===== src/rtl/mem_port_arbiter_pkg.sv =====
// rtl/mem_port_arbiter_pkg.sv - shared types and constants for the memory port arbiter
package mem_arb_pkg;

  // Port sequencer states: arbitrate, drive the strobe, count latency, route data
  typedef enum logic [1:0] {
    IDLE  = 2'd0,
    ISSUE = 2'd1,
    WAIT  = 2'd2,
    RESP  = 2'd3
  } arb_state_t;

  // Owner of the current (or next) memory access
  typedef enum logic [1:0] {
    SRC_NONE = 2'd0,
    SRC_IF   = 2'd1,
    SRC_D    = 2'd2,
    SRC_X    = 2'd3
  } src_t;

  // Wide all-ones byte enable; users slice off DW/8 bits
  localparam logic [127:0] BE_ALL = '1;

endpackage


===== src/rtl/mem_port_arbiter_if.sv =====
// rtl/mem_port_arbiter_if.sv - requester and memory-side signal bundle for the arbiter
interface mem_port_arbiter_if #(
  parameter int unsigned AW = 32,
  parameter int unsigned DW = 32
);

  logic          if_req;
  logic [AW-1:0] if_addr;
  logic          if_gnt;
  logic          if_rvalid;
  logic [DW-1:0] if_rdata;

  logic            d_req;
  logic            d_we;
  logic [DW/8-1:0] d_be;
  logic [AW-1:0]   d_addr;
  logic [DW-1:0]   d_wdata;
  logic            d_gnt;
  logic            d_rvalid;
  logic [DW-1:0]   d_rdata;

  logic          x_req;
  logic          x_we;
  logic [AW-1:0] x_addr;
  logic [DW-1:0] x_wdata;
  logic          x_gnt;
  logic          x_rvalid;
  logic [DW-1:0] x_rdata;

  logic            mem_en;
  logic            mem_we;
  logic [DW/8-1:0] mem_be;
  logic [AW-1:0]   mem_addr;
  logic [DW-1:0]   mem_wdata;
  logic [DW-1:0]   mem_rdata;

  logic busy;

  // Arbiter side: serves the requesters, drives the memory macro
  modport slave (
    input  if_req, if_addr,
    output if_gnt, if_rvalid, if_rdata,
    input  d_req, d_we, d_be, d_addr, d_wdata,
    output d_gnt, d_rvalid, d_rdata,
    input  x_req, x_we, x_addr, x_wdata,
    output x_gnt, x_rvalid, x_rdata,
    output mem_en, mem_we, mem_be, mem_addr, mem_wdata,
    input  mem_rdata,
    output busy
  );

  // Environment side: requesters plus the memory macro
  modport master (
    output if_req, if_addr,
    input  if_gnt, if_rvalid, if_rdata,
    output d_req, d_we, d_be, d_addr, d_wdata,
    input  d_gnt, d_rvalid, d_rdata,
    output x_req, x_we, x_addr, x_wdata,
    input  x_gnt, x_rvalid, x_rdata,
    input  mem_en, mem_we, mem_be, mem_addr, mem_wdata,
    output mem_rdata,
    input  busy
  );

endinterface


===== src/rtl/mem_port_arbiter_prio_sel.sv =====
// rtl/mem_port_arbiter_prio_sel.sv - fixed-priority winner select with IF starvation override
import mem_arb_pkg::*;

module arb_prio_sel (
  input  logic if_req,
  input  logic d_req,
  input  logic x_req,
  input  logic force_if,
  output src_t win
);

  // Loader beats data beats fetch, unless fetch has lost too many times in a row
  always_comb begin
    win = SRC_NONE;
    if (if_req && force_if) win = SRC_IF;
    else if (x_req)         win = SRC_X;
    else if (d_req)         win = SRC_D;
    else if (if_req)        win = SRC_IF;
  end

endmodule


===== src/rtl/mem_port_arbiter.sv =====
// rtl/mem_port_arbiter.sv - single-port memory sequencer shared by fetch, data and loader
import mem_arb_pkg::*;

module mem_port_arbiter #(
  parameter int unsigned AW         = 32,
  parameter int unsigned DW         = 32,
  parameter int unsigned MEM_LAT    = 1,
  parameter int unsigned STARVE_MAX = 4
) (
  input logic               clk,
  input logic               reset,
  mem_port_arbiter_if.slave bus
);

  localparam int unsigned   SW = $clog2(STARVE_MAX + 1);
  localparam logic [DW/8-1:0] BE = BE_ALL[DW/8-1:0];

  arb_state_t      state;
  src_t            cur_src;
  src_t            win;
  logic [1:0]      lat_cnt;
  logic [SW-1:0]   starve_cnt;
  logic            force_if;

  logic            cap_we;
  logic [DW/8-1:0] cap_be;
  logic [AW-1:0]   cap_addr;
  logic [DW-1:0]   cap_wdata;

  logic            sel_we;
  logic [DW/8-1:0] sel_be;
  logic [AW-1:0]   sel_addr;
  logic [DW-1:0]   sel_wdata;

  logic            if_rv_q, d_rv_q, x_rv_q;
  logic [DW-1:0]   if_rdata_q, d_rdata_q, x_rdata_q;

  assign force_if = (starve_cnt == SW'(STARVE_MAX));

  arb_prio_sel u_sel (
    .if_req   (bus.if_req),
    .d_req    (bus.d_req),
    .x_req    (bus.x_req),
    .force_if (force_if),
    .win      (win)
  );

  // Request fields of the would-be winner; reads always use full byte enables
  always_comb begin
    sel_we    = 1'b0;
    sel_be    = BE;
    sel_addr  = bus.if_addr;
    sel_wdata = '0;
    case (win)
      SRC_D: begin
        sel_we    = bus.d_we;
        sel_be    = bus.d_we ? bus.d_be : BE;
        sel_addr  = bus.d_addr;
        sel_wdata = bus.d_wdata;
      end
      SRC_X: begin
        sel_we    = bus.x_we;
        sel_addr  = bus.x_addr;
        sel_wdata = bus.x_wdata;
      end
      default: ;
    endcase
  end

  // Sequencer: capture winner in IDLE, strobe once, wait out read latency, route data
  always_ff @(posedge clk) begin
    if (!reset) begin
      state     <= IDLE;
      cur_src   <= SRC_NONE;
      lat_cnt   <= '0;
      cap_we    <= 1'b0;
      cap_be    <= '0;
      cap_addr  <= '0;
      cap_wdata <= '0;
    end else begin
      case (state)
        IDLE: begin
          if (win != SRC_NONE) begin
            cur_src   <= win;
            cap_we    <= sel_we;
            cap_be    <= sel_be;
            cap_addr  <= sel_addr & ~AW'(3);
            cap_wdata <= sel_wdata;
            state     <= ISSUE;
          end
        end
        ISSUE: begin
          if (cap_we) begin
            state <= IDLE;
          end else if (MEM_LAT == 1) begin
            state <= RESP;
          end else begin
            lat_cnt <= 2'(MEM_LAT - 1);
            state   <= WAIT;
          end
        end
        WAIT: begin
          lat_cnt <= lat_cnt - 2'd1;
          if (lat_cnt == 2'd1) state <= RESP;
        end
        RESP:    state <= IDLE;
        default: state <= IDLE;
      endcase
    end
  end

  // Count IDLE arbitrations that fetch loses while it is asking
  always_ff @(posedge clk) begin
    if (!reset) begin
      starve_cnt <= '0;
    end else if (state == IDLE) begin
      if (bus.if_req && (win != SRC_IF)) begin
        if (!force_if) starve_cnt <= starve_cnt + 1'b1;
      end else begin
        starve_cnt <= '0;
      end
    end
  end

  // Latch read data for the owner only; other requesters' rdata stays untouched
  always_ff @(posedge clk) begin
    if (!reset) begin
      if_rv_q    <= 1'b0;
      d_rv_q     <= 1'b0;
      x_rv_q     <= 1'b0;
      if_rdata_q <= '0;
      d_rdata_q  <= '0;
      x_rdata_q  <= '0;
    end else begin
      if_rv_q <= (state == RESP) && (cur_src == SRC_IF);
      d_rv_q  <= (state == RESP) && (cur_src == SRC_D);
      x_rv_q  <= (state == RESP) && (cur_src == SRC_X);
      if (state == RESP) begin
        case (cur_src)
          SRC_IF:  if_rdata_q <= bus.mem_rdata;
          SRC_D:   d_rdata_q  <= bus.mem_rdata;
          SRC_X:   x_rdata_q  <= bus.mem_rdata;
          default: ;
        endcase
      end
    end
  end

  assign bus.if_gnt    = (state == ISSUE) && (cur_src == SRC_IF);
  assign bus.d_gnt     = (state == ISSUE) && (cur_src == SRC_D);
  assign bus.x_gnt     = (state == ISSUE) && (cur_src == SRC_X);
  assign bus.if_rvalid = if_rv_q;
  assign bus.d_rvalid  = d_rv_q;
  assign bus.x_rvalid  = x_rv_q;
  assign bus.if_rdata  = if_rdata_q;
  assign bus.d_rdata   = d_rdata_q;
  assign bus.x_rdata   = x_rdata_q;

  assign bus.mem_en    = (state == ISSUE);
  assign bus.mem_we    = (state == ISSUE) && cap_we;
  assign bus.mem_be    = cap_be;
  assign bus.mem_addr  = cap_addr;
  assign bus.mem_wdata = cap_wdata;
  assign bus.busy      = (state != IDLE);

endmodule

===== src/flat_wrapper.sv =====
// flat-port wrapper written by rule: the top's interface ports become plain ports
module mem_port_arbiter_flat 
#(
  parameter int unsigned AW         = 32,
  parameter int unsigned DW         = 32,
  parameter int unsigned MEM_LAT    = 1,
  parameter int unsigned STARVE_MAX = 4
)
  (clk, reset, bus_if_req, bus_if_addr, bus_if_gnt, bus_if_rvalid, bus_if_rdata, bus_d_req, bus_d_we, bus_d_be, bus_d_addr, bus_d_wdata, bus_d_gnt, bus_d_rvalid, bus_d_rdata, bus_x_req, bus_x_we, bus_x_addr, bus_x_wdata, bus_x_gnt, bus_x_rvalid, bus_x_rdata, bus_mem_en, bus_mem_we, bus_mem_be, bus_mem_addr, bus_mem_wdata, bus_mem_rdata, bus_busy);
  mem_port_arbiter_if #(.AW(AW), .DW(DW)) bus_i ();
  input logic clk;
  input logic reset;
  input wire logic [$bits(bus_i.if_req)-1:0] bus_if_req;
  input wire logic [$bits(bus_i.if_addr)-1:0] bus_if_addr;
  output wire logic [$bits(bus_i.if_gnt)-1:0] bus_if_gnt;
  output wire logic [$bits(bus_i.if_rvalid)-1:0] bus_if_rvalid;
  output wire logic [$bits(bus_i.if_rdata)-1:0] bus_if_rdata;
  input wire logic [$bits(bus_i.d_req)-1:0] bus_d_req;
  input wire logic [$bits(bus_i.d_we)-1:0] bus_d_we;
  input wire logic [$bits(bus_i.d_be)-1:0] bus_d_be;
  input wire logic [$bits(bus_i.d_addr)-1:0] bus_d_addr;
  input wire logic [$bits(bus_i.d_wdata)-1:0] bus_d_wdata;
  output wire logic [$bits(bus_i.d_gnt)-1:0] bus_d_gnt;
  output wire logic [$bits(bus_i.d_rvalid)-1:0] bus_d_rvalid;
  output wire logic [$bits(bus_i.d_rdata)-1:0] bus_d_rdata;
  input wire logic [$bits(bus_i.x_req)-1:0] bus_x_req;
  input wire logic [$bits(bus_i.x_we)-1:0] bus_x_we;
  input wire logic [$bits(bus_i.x_addr)-1:0] bus_x_addr;
  input wire logic [$bits(bus_i.x_wdata)-1:0] bus_x_wdata;
  output wire logic [$bits(bus_i.x_gnt)-1:0] bus_x_gnt;
  output wire logic [$bits(bus_i.x_rvalid)-1:0] bus_x_rvalid;
  output wire logic [$bits(bus_i.x_rdata)-1:0] bus_x_rdata;
  output wire logic [$bits(bus_i.mem_en)-1:0] bus_mem_en;
  output wire logic [$bits(bus_i.mem_we)-1:0] bus_mem_we;
  output wire logic [$bits(bus_i.mem_be)-1:0] bus_mem_be;
  output wire logic [$bits(bus_i.mem_addr)-1:0] bus_mem_addr;
  output wire logic [$bits(bus_i.mem_wdata)-1:0] bus_mem_wdata;
  input wire logic [$bits(bus_i.mem_rdata)-1:0] bus_mem_rdata;
  output wire logic [$bits(bus_i.busy)-1:0] bus_busy;
  assign bus_i.if_req = bus_if_req;
  assign bus_i.if_addr = bus_if_addr;
  assign bus_if_gnt = bus_i.if_gnt;
  assign bus_if_rvalid = bus_i.if_rvalid;
  assign bus_if_rdata = bus_i.if_rdata;
  assign bus_i.d_req = bus_d_req;
  assign bus_i.d_we = bus_d_we;
  assign bus_i.d_be = bus_d_be;
  assign bus_i.d_addr = bus_d_addr;
  assign bus_i.d_wdata = bus_d_wdata;
  assign bus_d_gnt = bus_i.d_gnt;
  assign bus_d_rvalid = bus_i.d_rvalid;
  assign bus_d_rdata = bus_i.d_rdata;
  assign bus_i.x_req = bus_x_req;
  assign bus_i.x_we = bus_x_we;
  assign bus_i.x_addr = bus_x_addr;
  assign bus_i.x_wdata = bus_x_wdata;
  assign bus_x_gnt = bus_i.x_gnt;
  assign bus_x_rvalid = bus_i.x_rvalid;
  assign bus_x_rdata = bus_i.x_rdata;
  assign bus_mem_en = bus_i.mem_en;
  assign bus_mem_we = bus_i.mem_we;
  assign bus_mem_be = bus_i.mem_be;
  assign bus_mem_addr = bus_i.mem_addr;
  assign bus_mem_wdata = bus_i.mem_wdata;
  assign bus_i.mem_rdata = bus_mem_rdata;
  assign bus_busy = bus_i.busy;
  mem_port_arbiter #(.AW(AW), .DW(DW), .MEM_LAT(MEM_LAT), .STARVE_MAX(STARVE_MAX)) u_core (.clk(clk), .reset(reset), .bus(bus_i));
endmodule

===== config.mk =====
export PLATFORM = asap7
export DESIGN_NAME = mem_port_arbiter_flat
export DESIGN_NICKNAME = d
export VERILOG_FILES = /design/src/rtl/mem_port_arbiter_pkg.sv /design/src/rtl/mem_port_arbiter_if.sv /design/src/rtl/mem_port_arbiter_prio_sel.sv /design/src/rtl/mem_port_arbiter.sv /design/src/flat_wrapper.sv
export SDC_FILE = /design/constraint.sdc
export NUM_CORES = 1
export LEC_CHECK = 0
export ABC_AREA = 1
export BUFFER_PORTS_ARGS = -buffer_cell BUFx3_ASAP7_75t_R
export CAP_MARGIN = 0
export CORE_ASPECT_RATIO = 1.75
export CORE_MARGIN = 0.75
export CORE_UTILIZATION = 52
export CORNER = BC
export DETAILED_ROUTE_END_ITERATION = 8
export PLACE_DENSITY = 0.87
export RECOVER_POWER = 50
export REMOVE_ABC_BUFFERS = 1
export SLEW_MARGIN = 20
export SYNTH_ARGS = -nofsm -noshare
export SYNTH_HDL_FRONTEND = slang
export SYNTH_SLANG_ARGS = --single-unit

===== constraint.sdc =====
# times in ps, capacitances in fF
create_clock -name clk -period 210 [get_ports clk]
set_clock_uncertainty 15 [all_clocks]
set_input_delay 0 -clock clk [delete_from_list [all_inputs] [get_ports clk]]
set_output_delay 0 -clock clk [all_outputs]
set_load 0.5 [all_outputs]

# [Yosys cells after proc, flatten, opt, wreduce, memory -nomap -nowiden]
# Index checks and enable logic that the tools add are counted.
[classes] add_sub_neg=2 n_eq_ne=14 n_mux=15 reduce_logical=18
[ops] op="$pmux W32 S2" count=2
[ops] op="$eq A2 B2 Y1 const B" count=6
[ops] op="$mux W2" count=6
[ops] op="$reduce_and A2 Y1" count=6
[ops] op="$logic_and A1 B1 Y1" count=9
[ops] op="$mux W4" count=2
[ops] op="$pmux W2 S4" count=1
[ops] op="$eq A2 B1 Y1 const B" count=3
[ops] op="$mux W3" count=2
[ops] op="$ne A2 B1 Y1 const B" count=3
[ops] op="$reduce_bool A2 Y1" count=2
[ops] op="$add A3 B1 Y3 const B" count=1
[ops] op="$eq A3 B3 Y1 const B" count=1
[ops] op="$logic_not A2 Y1" count=1
[ops] op="$ne A2 B2 Y1 const B" count=1
[ops] op="$pmux W1 S2" count=1
[ops] op="$sub A2 B1 Y2 const B" count=1
[ops] op="$mux W1" count=1
[word_totals] ff_bits=175 in_bits=203 output_inout_bits=173

# [Depth between registers and ports, before layout]
# Gate-level depths: netlist (run 1).
[depth] ltp_word=8 ltp_mapped=9 depth_no_buf=8

# [Cells and area by module]
# From an unflattened synthesis (run 1), not the netlist that was laid out.
[hier_totals] hier_cells=922 area_unflattened_um2=124.222
[modules_own_cells] mod="mem_port_arbiter" n_inst=1 cells_each=915 area_per_inst_um2=123.434 seq_area_each_um2=51.030
[modules_own_cells] mod="arb_prio_sel" n_inst=1 cells_each=7 area_per_inst_um2=0.787 seq_area_each_um2=0.000

# [Worst setup path before layout (run 1)]
# Ideal clock, no wire load.
[synth_timing] path_type="register to register" start="reg u_core.starve_cnt[0]" end="reg u_core.cap_wdata[23], in the netlist u_core.bus.mem_wdata[23]" arrival_time_ps=171.2 t_required_ps=179.6 path_slack_ps=8.4 path_stages_with_launch=9 path_buffers=1 synth_period_minus_slack_ps=201.6 path_cell_list="DFFHQNx1 -> NAND2x2 -> NOR2x1 -> NOR2x1 -> NAND2x2 -> BUFx2 -> OAI21x1 -> NOR2x1 -> NOR2x1"
[synth_between] elab_chain_cells=5
[synth_rtl] item="from (decl)" line="mem_port_arbiter.sv:22" text="logic [SW-1:0] starve_cnt;"
[synth_rtl] item="from (signal assigned)" line="mem_port_arbiter.sv:118" text="if (!force_if) starve_cnt <= starve_cnt + 1'b1;"
[synth_rtl] item="$eq A3 B3 Y1 *" line="mem_port_arbiter.sv:38" text="assign force_if = (starve_cnt == SW'(STARVE_MAX));"
[synth_rtl] item="$logic_and A1 B1 Y1 *" line="mem_port_arbiter_prio_sel.sv:15" text="if (if_req && force_if) win = SRC_IF;"
[synth_rtl] item="$mux W2 *" line="mem_port_arbiter_prio_sel.sv:15"
[synth_rtl] item="$eq A2 B2 Y1 / $reduce_bool A2 Y1 (equally long branches)" line="mem_port_arbiter.sv:54, mem_port_arbiter.sv:83"
[synth_rtl] item="$pmux W32 S2 / $reduce_and A2 Y1 (equally long branches)"
[synth_rtl] item="to (signal assigned)" line="mem_port_arbiter.sv:88" text="cap_wdata <= sel_wdata;"
[synth_rtl] item="to (decl)" line="mem_port_arbiter.sv:28" text="logic [DW-1:0] cap_wdata;"
# Every way passes the cells marked *; elsewhere a longest branch is shown, timed or not.
# A chain may end at the register's enable or synchronous reset.

# [Worst setup path in the final report (run 1)]
[layout_timing] start="reg u_core.starve_cnt[2]" end="reg u_core.cap_wdata[31], in the netlist u_core.bus.mem_wdata[31]"
# Same word-level chain as after synthesis.

==> reports/qor.txt, run 1 <==
Peak Freq: 4440 MHz
Syn Area/Cell: 0.117 um^2
Register area: 51.1 um^2
CTS buffer count: 17
Initial Util: 0.524
Synth top area share: 0.382
Cells taking the most area after synthesis: DFFHQNx1 38%, NAND2x1 15%, OA211x2 8.4%, INVx1 8.0%, NOR2x1 7.9%
Routed Antenna Nets: 0
Ys async rst share: 0
Core Rows: 78
Post-synth top flop: DFFHQNx1
Vias per inst: 6.60
Final setup vio count: 60
Netlist Area Pre-Place: 133 um^2
Placed Cells incl. Taps: 1631
Pwr dens: 19700 nW/um^2
CTS max path bufs: 2
Hold WS: -27.5 ps
Clk sink count: 175
Leading area contributor after synthesis: DFFHQNx1
Unrepaired setup endpoints after global routing: yes
Critical Path RT: 248 ps
Outcome: finished with violations
Ys Warns: 1
Hold Crit Class: input port to register
Die area: 309 um^2
DRC viols: 0
Via count: 15900
Global-route wire length before repair: 6.04 mm
CP Capture Type: register
Layout area overhead: 71.4%
Post-Layout Cell Count: 2403
Layout fillers: 676
Largest net degree at the start of global routing: 101
Die height: 22.7 um
Placer Congestion: 0.585
Number of port buffers: 367
Yosys cell types: 23
IO Pins: 376
Static leakage: 143 nW
Most frequent cells in the layout: 854 x BUFx2, 274 x BUFx3, 244 x INVx1
Max Slew Vio Count: 0
Final period util: 1.07
GR Util M4: 0.0753
Fraction of layout cells with a size suffix above 1: 0.579
DP HPWL: 2.42 mm
Worst-Margin Slew: 160 ps
Vias in the first global route: 12400
Clock H-tree levels: 4
Multi-input logic area: 65.6 um^2
Pre-Repair DR Iteration Count: 4
Final count of hold timing violations: 62
Min setup slack post-route: -15.4 ps
Busiest grt layer: M3
Routed WL per cell: 2.36 um
Total GRT Usage: 0.154
Worst-skew pair later-pin latency: 66 ps
Crit Path Max Fanout: 26
Remaining Overflow, GRT: 0
Setup Crit Path Kind: register to register
Clock period minus final worst setup slack: 225 ps
Core ar.: 255 um^2
Fin nets: 2437
Antenna diodes: 0
Chip Width: 13.6 um
Most common cell after layout, fill and taps aside: BUFx2
Synth Instances: 1142
Yosys reg bits: 175
Worst EP arrival: 264 ps
Clock tree root buffer cell: BUFx4
Post-Route Utilization: 0.898
Initial DRC count: 327
Max cap viols: 0
M2 usage in global routing: 0.284
Maximum vdd drop: 8920 uV
Max_slew headroom: 0.500
CTS tree: built
Failing checks: hold timing, setup timing
Crit path launch type: register
Total power: 4.50 mW
M3 usage: 0.348
WL final: 5.68 mm
Clk slew on worst S/H paths: 17 ps
Sequential area share after synthesis: 0.382
repair_timing:
item | in CTS | in global routing
setup buffers | 2 | 2
hold buffers | 335 | 401
pin swaps | 0 | 1
endpoints found under the hold margin | 175 | 74
endpoints found under the setup margin | 3 | 40
resized for setup | 0 | 2
power breakdown:
group | internal [mW] | switching (mW)
clock network | 0.925 | 0.523
registers | 1.47 | 0.108
logic | 0.759 | 0.713
worst paths after layout:
check	from	to	slack [ps]	cells after the start
setup / recovery	u_core.starve_cnt[2]$_SDFFE_PN0P_	u_core.bus.mem_wdata[31]$_SDFFE_PN0P_	-15	8
hold / removal	bus_if_addr[20]	u_core.bus.mem_addr[20]$_SDFFE_PN0P_	-27	7
setup reg to reg	u_core.starve_cnt[2]$_SDFFE_PN0P_	u_core.bus.mem_wdata[31]$_SDFFE_PN0P_	-15	8
hold reg to reg	u_core.lat_cnt[1]$_SDFFE_PN0P_	u_core.lat_cnt[1]$_SDFFE_PN0P_	28	1
metal layers:
layer | up-vias | wire [um]
M5 | 12 | 383
M2 | 7891 | 1600
M4 | 372 | 878
M7 | - | 23
M1 | 5674 | -
M6 | 12 | 5
M3 | 1905 | 2790
cells by family after synthesis:
| logic type | synth area share |
|---|---|
| buffers and inverters | 0.127 |
| flip-flops | 0.382 |
| AND/OR/NAND/NOR | 0.318 |
| other | 0.000328 |
| XOR/XNOR | 0.00360 |
| AO/OA/AOI/OAI | 0.169 |
through the flow:
step	TNS [ps]	hold slack, ps	worst slack, ps	cell area [um^2]
3_5_place_dp	0	8.18	4.87	169
3_3_place_gp	0	8.09	7.48	169
5_1_grt	-457	-29.3	-14.8	229
6_report	-391	-27.5	-15.4	229
4_1_cts	0	-58.2	6.51	201
2_1_floorplan	-39110	-16.2	-453	127
cell type report:
class,count,area share
clock inverters,4,0.00268
flip-flops and latches,175,0.223
well taps,156,0.0199
clock buffers,28,0.0292
inverters,247,0.0474
tie cells,2,0.000382
repair buffers,1149,0.391
multi-input cells,642,0.287
worst max-delay path, stage by stage (launching register included):
cell and delay [ps]:
DFFHQNx1 46, INVx2 15, NAND2x2 12, OAI21x1 17, OAI21x1 14, BUFx6f 21, BUFx6f 25, AO21x1 26
NOR2x1 11
cells in the mapped netlist, types with 3 or more instances:
cell / instances
AND3x1: 4
NAND3x1: 4
AND2x2: 7
OAI21x1: 38
NOR2x1: 121
BUFx2: 51
NOR3x1: 61
OA211x2: 96
OA21x2: 4
AO21x1: 69
BUFx3: 21
INVx1: 245
NAND2x2: 3
NAND2x1: 226
DFFHQNx1: 175
BUFx4f: 4
AOI21x1: 4
state kept, by name, indices dropped and copies added (netlist names):
register              count
u_core.bus.d_rdata       32
u_core.bus.if_rdata      32
u_core.bus.mem_wdata     32
u_core.bus.x_rdata       32
u_core.bus.mem_addr      30
u_core.bus.mem_be         4
u_core.starve_cnt         3
u_core.cur_src            2
u_core.lat_cnt            2
u_core.state              2
u_core.bus.d_rvalid       1
u_core.bus.if_rvalid      1
u_core.bus.x_rvalid       1
u_core.cap_we             1
Note: power is estimated with default switching activity, not from simulation.
==> run 2: changes to the inputs <==
--- a/config.mk
+++ b/config.mk
@@ -16,6 +16,7 @@
 export PLACE_DENSITY = 0.87
 export RECOVER_POWER = 50
 export REMOVE_ABC_BUFFERS = 1
+export SKIP_CTS_REPAIR_TIMING = 1
 export SLEW_MARGIN = 20
 export SYNTH_ARGS = -nofsm -noshare
 export SYNTH_HDL_FRONTEND = slang
==> run 2 against run 1 <==
  * Wire length shrank 31%
  * Clock power barely moved
  * Critical path depth shrank 1
  * Clock-buffer cell count did not move
  * Critical endpoint is now u_core.bus.mem_wdata[7]$_SDFFE_PN0P_
  * The flow finishes with violations (hold timing)
  * Largest power group unchanged
==> reports/qor.txt, run 2 (synthesis results as in run 1) <==
Pint: 3.02 mW (-4.3%)
Static leakage: 125 nW (-13%)
Layout fillers: 986 (+46%)
WL final: 3.91 mm (-31%)
Vias in the first global route: 9970 (-20%)
Antenna diodes: 0 (unchanged)
Clk sink count: 175 (unchanged)
P_sw: 1.19 mW (-11%)
Max cap viols: 0 (unchanged)
Final setup vio count: 0 (-100%)
Maximum vdd drop: 10400 uV (+17%)
Clock period minus final worst setup slack: 208 ps (-17.2 ps)
Via count: 12300 (-22%)
Largest net degree at the start of global routing: 101 (unchanged)
CP Capture Type: register
Clk slew on worst S/H paths: 13 ps (-4 ps)
WP buf/inv: 2 (-1)
DP HPWL: 2.42 mm (unchanged)
Clock H-tree levels: 4 (unchanged)
Final period util: 0.992 (-0.0819)
CTS max path bufs: 2 (unchanged)
Failing checks: hold timing
M4 wire len: 505 um (-42%)
Most common cell after layout, fill and taps aside: BUFx2
CP max stage delay: 51 ps (+5 ps)
Layout area overhead: 49.0%
Fin nets: 2030 (-17%)
Most frequent cells in the layout: 462 x BUFx2, 260 x BUFx3, 243 x INVx1
Clock share of power: 0.342 (+0.020)
Number of port buffers: 367 (unchanged)
RR Endpoint: u_core.bus.mem_wdata[7]$_SDFFE_PN0P_
Register area: 51.1 um^2 (unchanged)
Worst-Margin Slew: 138 ps (-22.2 ps)
Worst EP arrival: 247 ps (-17 ps)
Post-Route Utilization: 0.781 (-0.118)
Total GRT Usage: 0.120 (-0.0341)
Worst path slowest cell: DFFHQNx1
Max Slew Vio Count: 0 (unchanged)
DP Worst Slack: 4.87 ps (unchanged)
Die area: 309 um^2 (unchanged)
Routed WL per cell: 1.96 um (-17%)
Crit Path Max Fanout: 26 (unchanged)
Min-Delay Endpoint: u_core.bus.mem_wdata[9]$_SDFFE_PN0P_
Worst r2r src: u_core.starve_cnt[1]$_SDFFE_PN0P_
M3 wire len: 2.08 mm (-25%)
Critical Path RT: 249 ps (about the same)
CP cell instances: NAND2x2, OAI21x1, OAI21x1, BUFx6f, BUFx6f, AO21x1, NOR2x1
Peak Freq: 4800 MHz (+8.3%)
Switching part of the total power: 0.283 (-0.0158)
CP top delay family: compound AO/OA/AOI/OAI gates
Remaining Overflow, GRT: 0 (unchanged)
Clock tree root buffer cell: BUFx4
R2r setup slk: 2 ps (+17 ps)
Global-route wire length before repair: 4.70 mm (-22%)
Chip Width: 13.6 um (unchanged)
Hold WS: -55.2 ps (-27.8 ps)
Outcome: finished with violations
Crit path launch type: register
R2R depth: 7 (-1)
Initial DRC count: 156 (-52%)
Setup TNS: 0 ps (+391 ps)
Pre-Repair DR Iteration Count: 4 (unchanged)
Worst-skew pair later-pin latency: 65 ps (about the same)
Min setup slack post-route: 1.77 ps (+17.2 ps)
M2 WL: 1.18 mm (-27%)
Vias per inst: 6.16 (-6.6%)
Hold Crit Class: input port to register
Routed Antenna Nets: 0 (unchanged)
Pwr dens: 21200 nW/um^2 (+7.7%)
Max_slew headroom: 0.569 (+0.0694)
Core ar.: 255 um^2 (unchanged)
Initial Util: 0.524 (unchanged)
Core Rows: 78 (unchanged)
CTS buffer count: 17 (unchanged)
Multi-input logic area: 65.6 um^2 (unchanged)
CTS tree: built
Hold wc startpoint: bus_x_wdata[9]
Setup Crit Path Kind: register to register
Seq pwr share: 0.371 (+0.020)
Gate power share: 0.287 (-0.040)
Final count of hold timing violations: 73 (+18%)
Die height: 22.7 um (unchanged)
Hold Path Depth: 5 (-2)
Placer Congestion: 0.585 (unchanged)
DRC viols: 0 (unchanged)
Fraction of layout cells with a size suffix above 1: 0.487 (-0.0925)
IO Pins: 376 (unchanged)
-- run 2: changes by cell type in the layout (fill, tap and decap cells not counted) --
cell    delta
BUFx2    -392
BUFx3     -14
BUFx6f     -1
INVx1      -1
INVx2      +1
-- run 2: power by group through the flow --
stage	registers, mW	clock network, mW	logic, mW
after global routing	1.57	1.49	1.26
after global placement	1.60	0	1.08
after detailed placement	1.60	0	1.09
after CTS	1.56	1.44	1.10
final	1.56	1.44	1.21
after floorplan	1.59	0	0.839
-- run 2: per-layer routing --
metal / GRT usage / vias up
M5: 0.0373 / 2
M3: 0.249 / 948
M7: 0 / -
M1: - / 4860
M2: 0.229 / 6327
M4: 0.0746 / 165
M6: 0 / 2
-- run 2: worst max-delay path by stage --
stage | slack [ps] | to | cells after the start | startpoint
after floorplan | -453 | u_core.bus.mem_addr[10]$_SDFFE_PN0P_ | 5 | u_core.starve_cnt[0]$_SDFFE_PN0P_
after global placement | 7 | u_core.bus.mem_addr[12]$_SDFFE_PN0P_ | 7 | u_core.starve_cnt[0]$_SDFFE_PN0P_
after detailed placement | 5 | u_core.bus.mem_addr[15]$_SDFFE_PN0P_ | 7 | u_core.starve_cnt[1]$_SDFFE_PN0P_
after CTS | -1 | bus_d_gnt | 4 | u_core.state[1]$_SDFFE_PN0P_
after global routing | -1 | u_core.bus.mem_addr[26]$_SDFFE_PN0P_ | 7 | u_core.starve_cnt[1]$_SDFFE_PN0P_
final | 2 | u_core.bus.mem_wdata[7]$_SDFFE_PN0P_ | 7 | u_core.starve_cnt[1]$_SDFFE_PN0P_
-- run 2: through the flow --
| step | std cells | hold slack [ps] | instance area [um^2] | power [mW] |
|---|---|---|---|---|
| 6_report | 1996 | -55.2 | 199 | 4.22 |
| 2_1_floorplan | 1066 | -16.2 | 127 | 2.43 |
| 4_1_cts | 1663 | -63.0 | 176 | 4.10 |
| 5_1_grt | 1996 | -59.3 | 199 | 4.31 |
| 3_3_place_gp | 1631 | 8.09 | 169 | 2.68 |
| 3_5_place_dp | 1631 | 8.18 | 169 | 2.69 |
-- run 2: cell type report --
class	instances	area share
multi-input cells	642	0.330
inverters	247	0.0546
tie cells	2	0.000440
well taps	156	0.0229
clock inverters	4	0.00308
flip-flops and latches	175	0.257
repair buffers	742	0.299
clock buffers	28	0.0336
-- run 2: worst min-delay path: cells and delay by family --
family / cells / cell delay, ps
AOI/OAI and AO/OA: 1 / 6
and+or+nand+nor: 3 / 21
buffers and inverters: 1 / 10
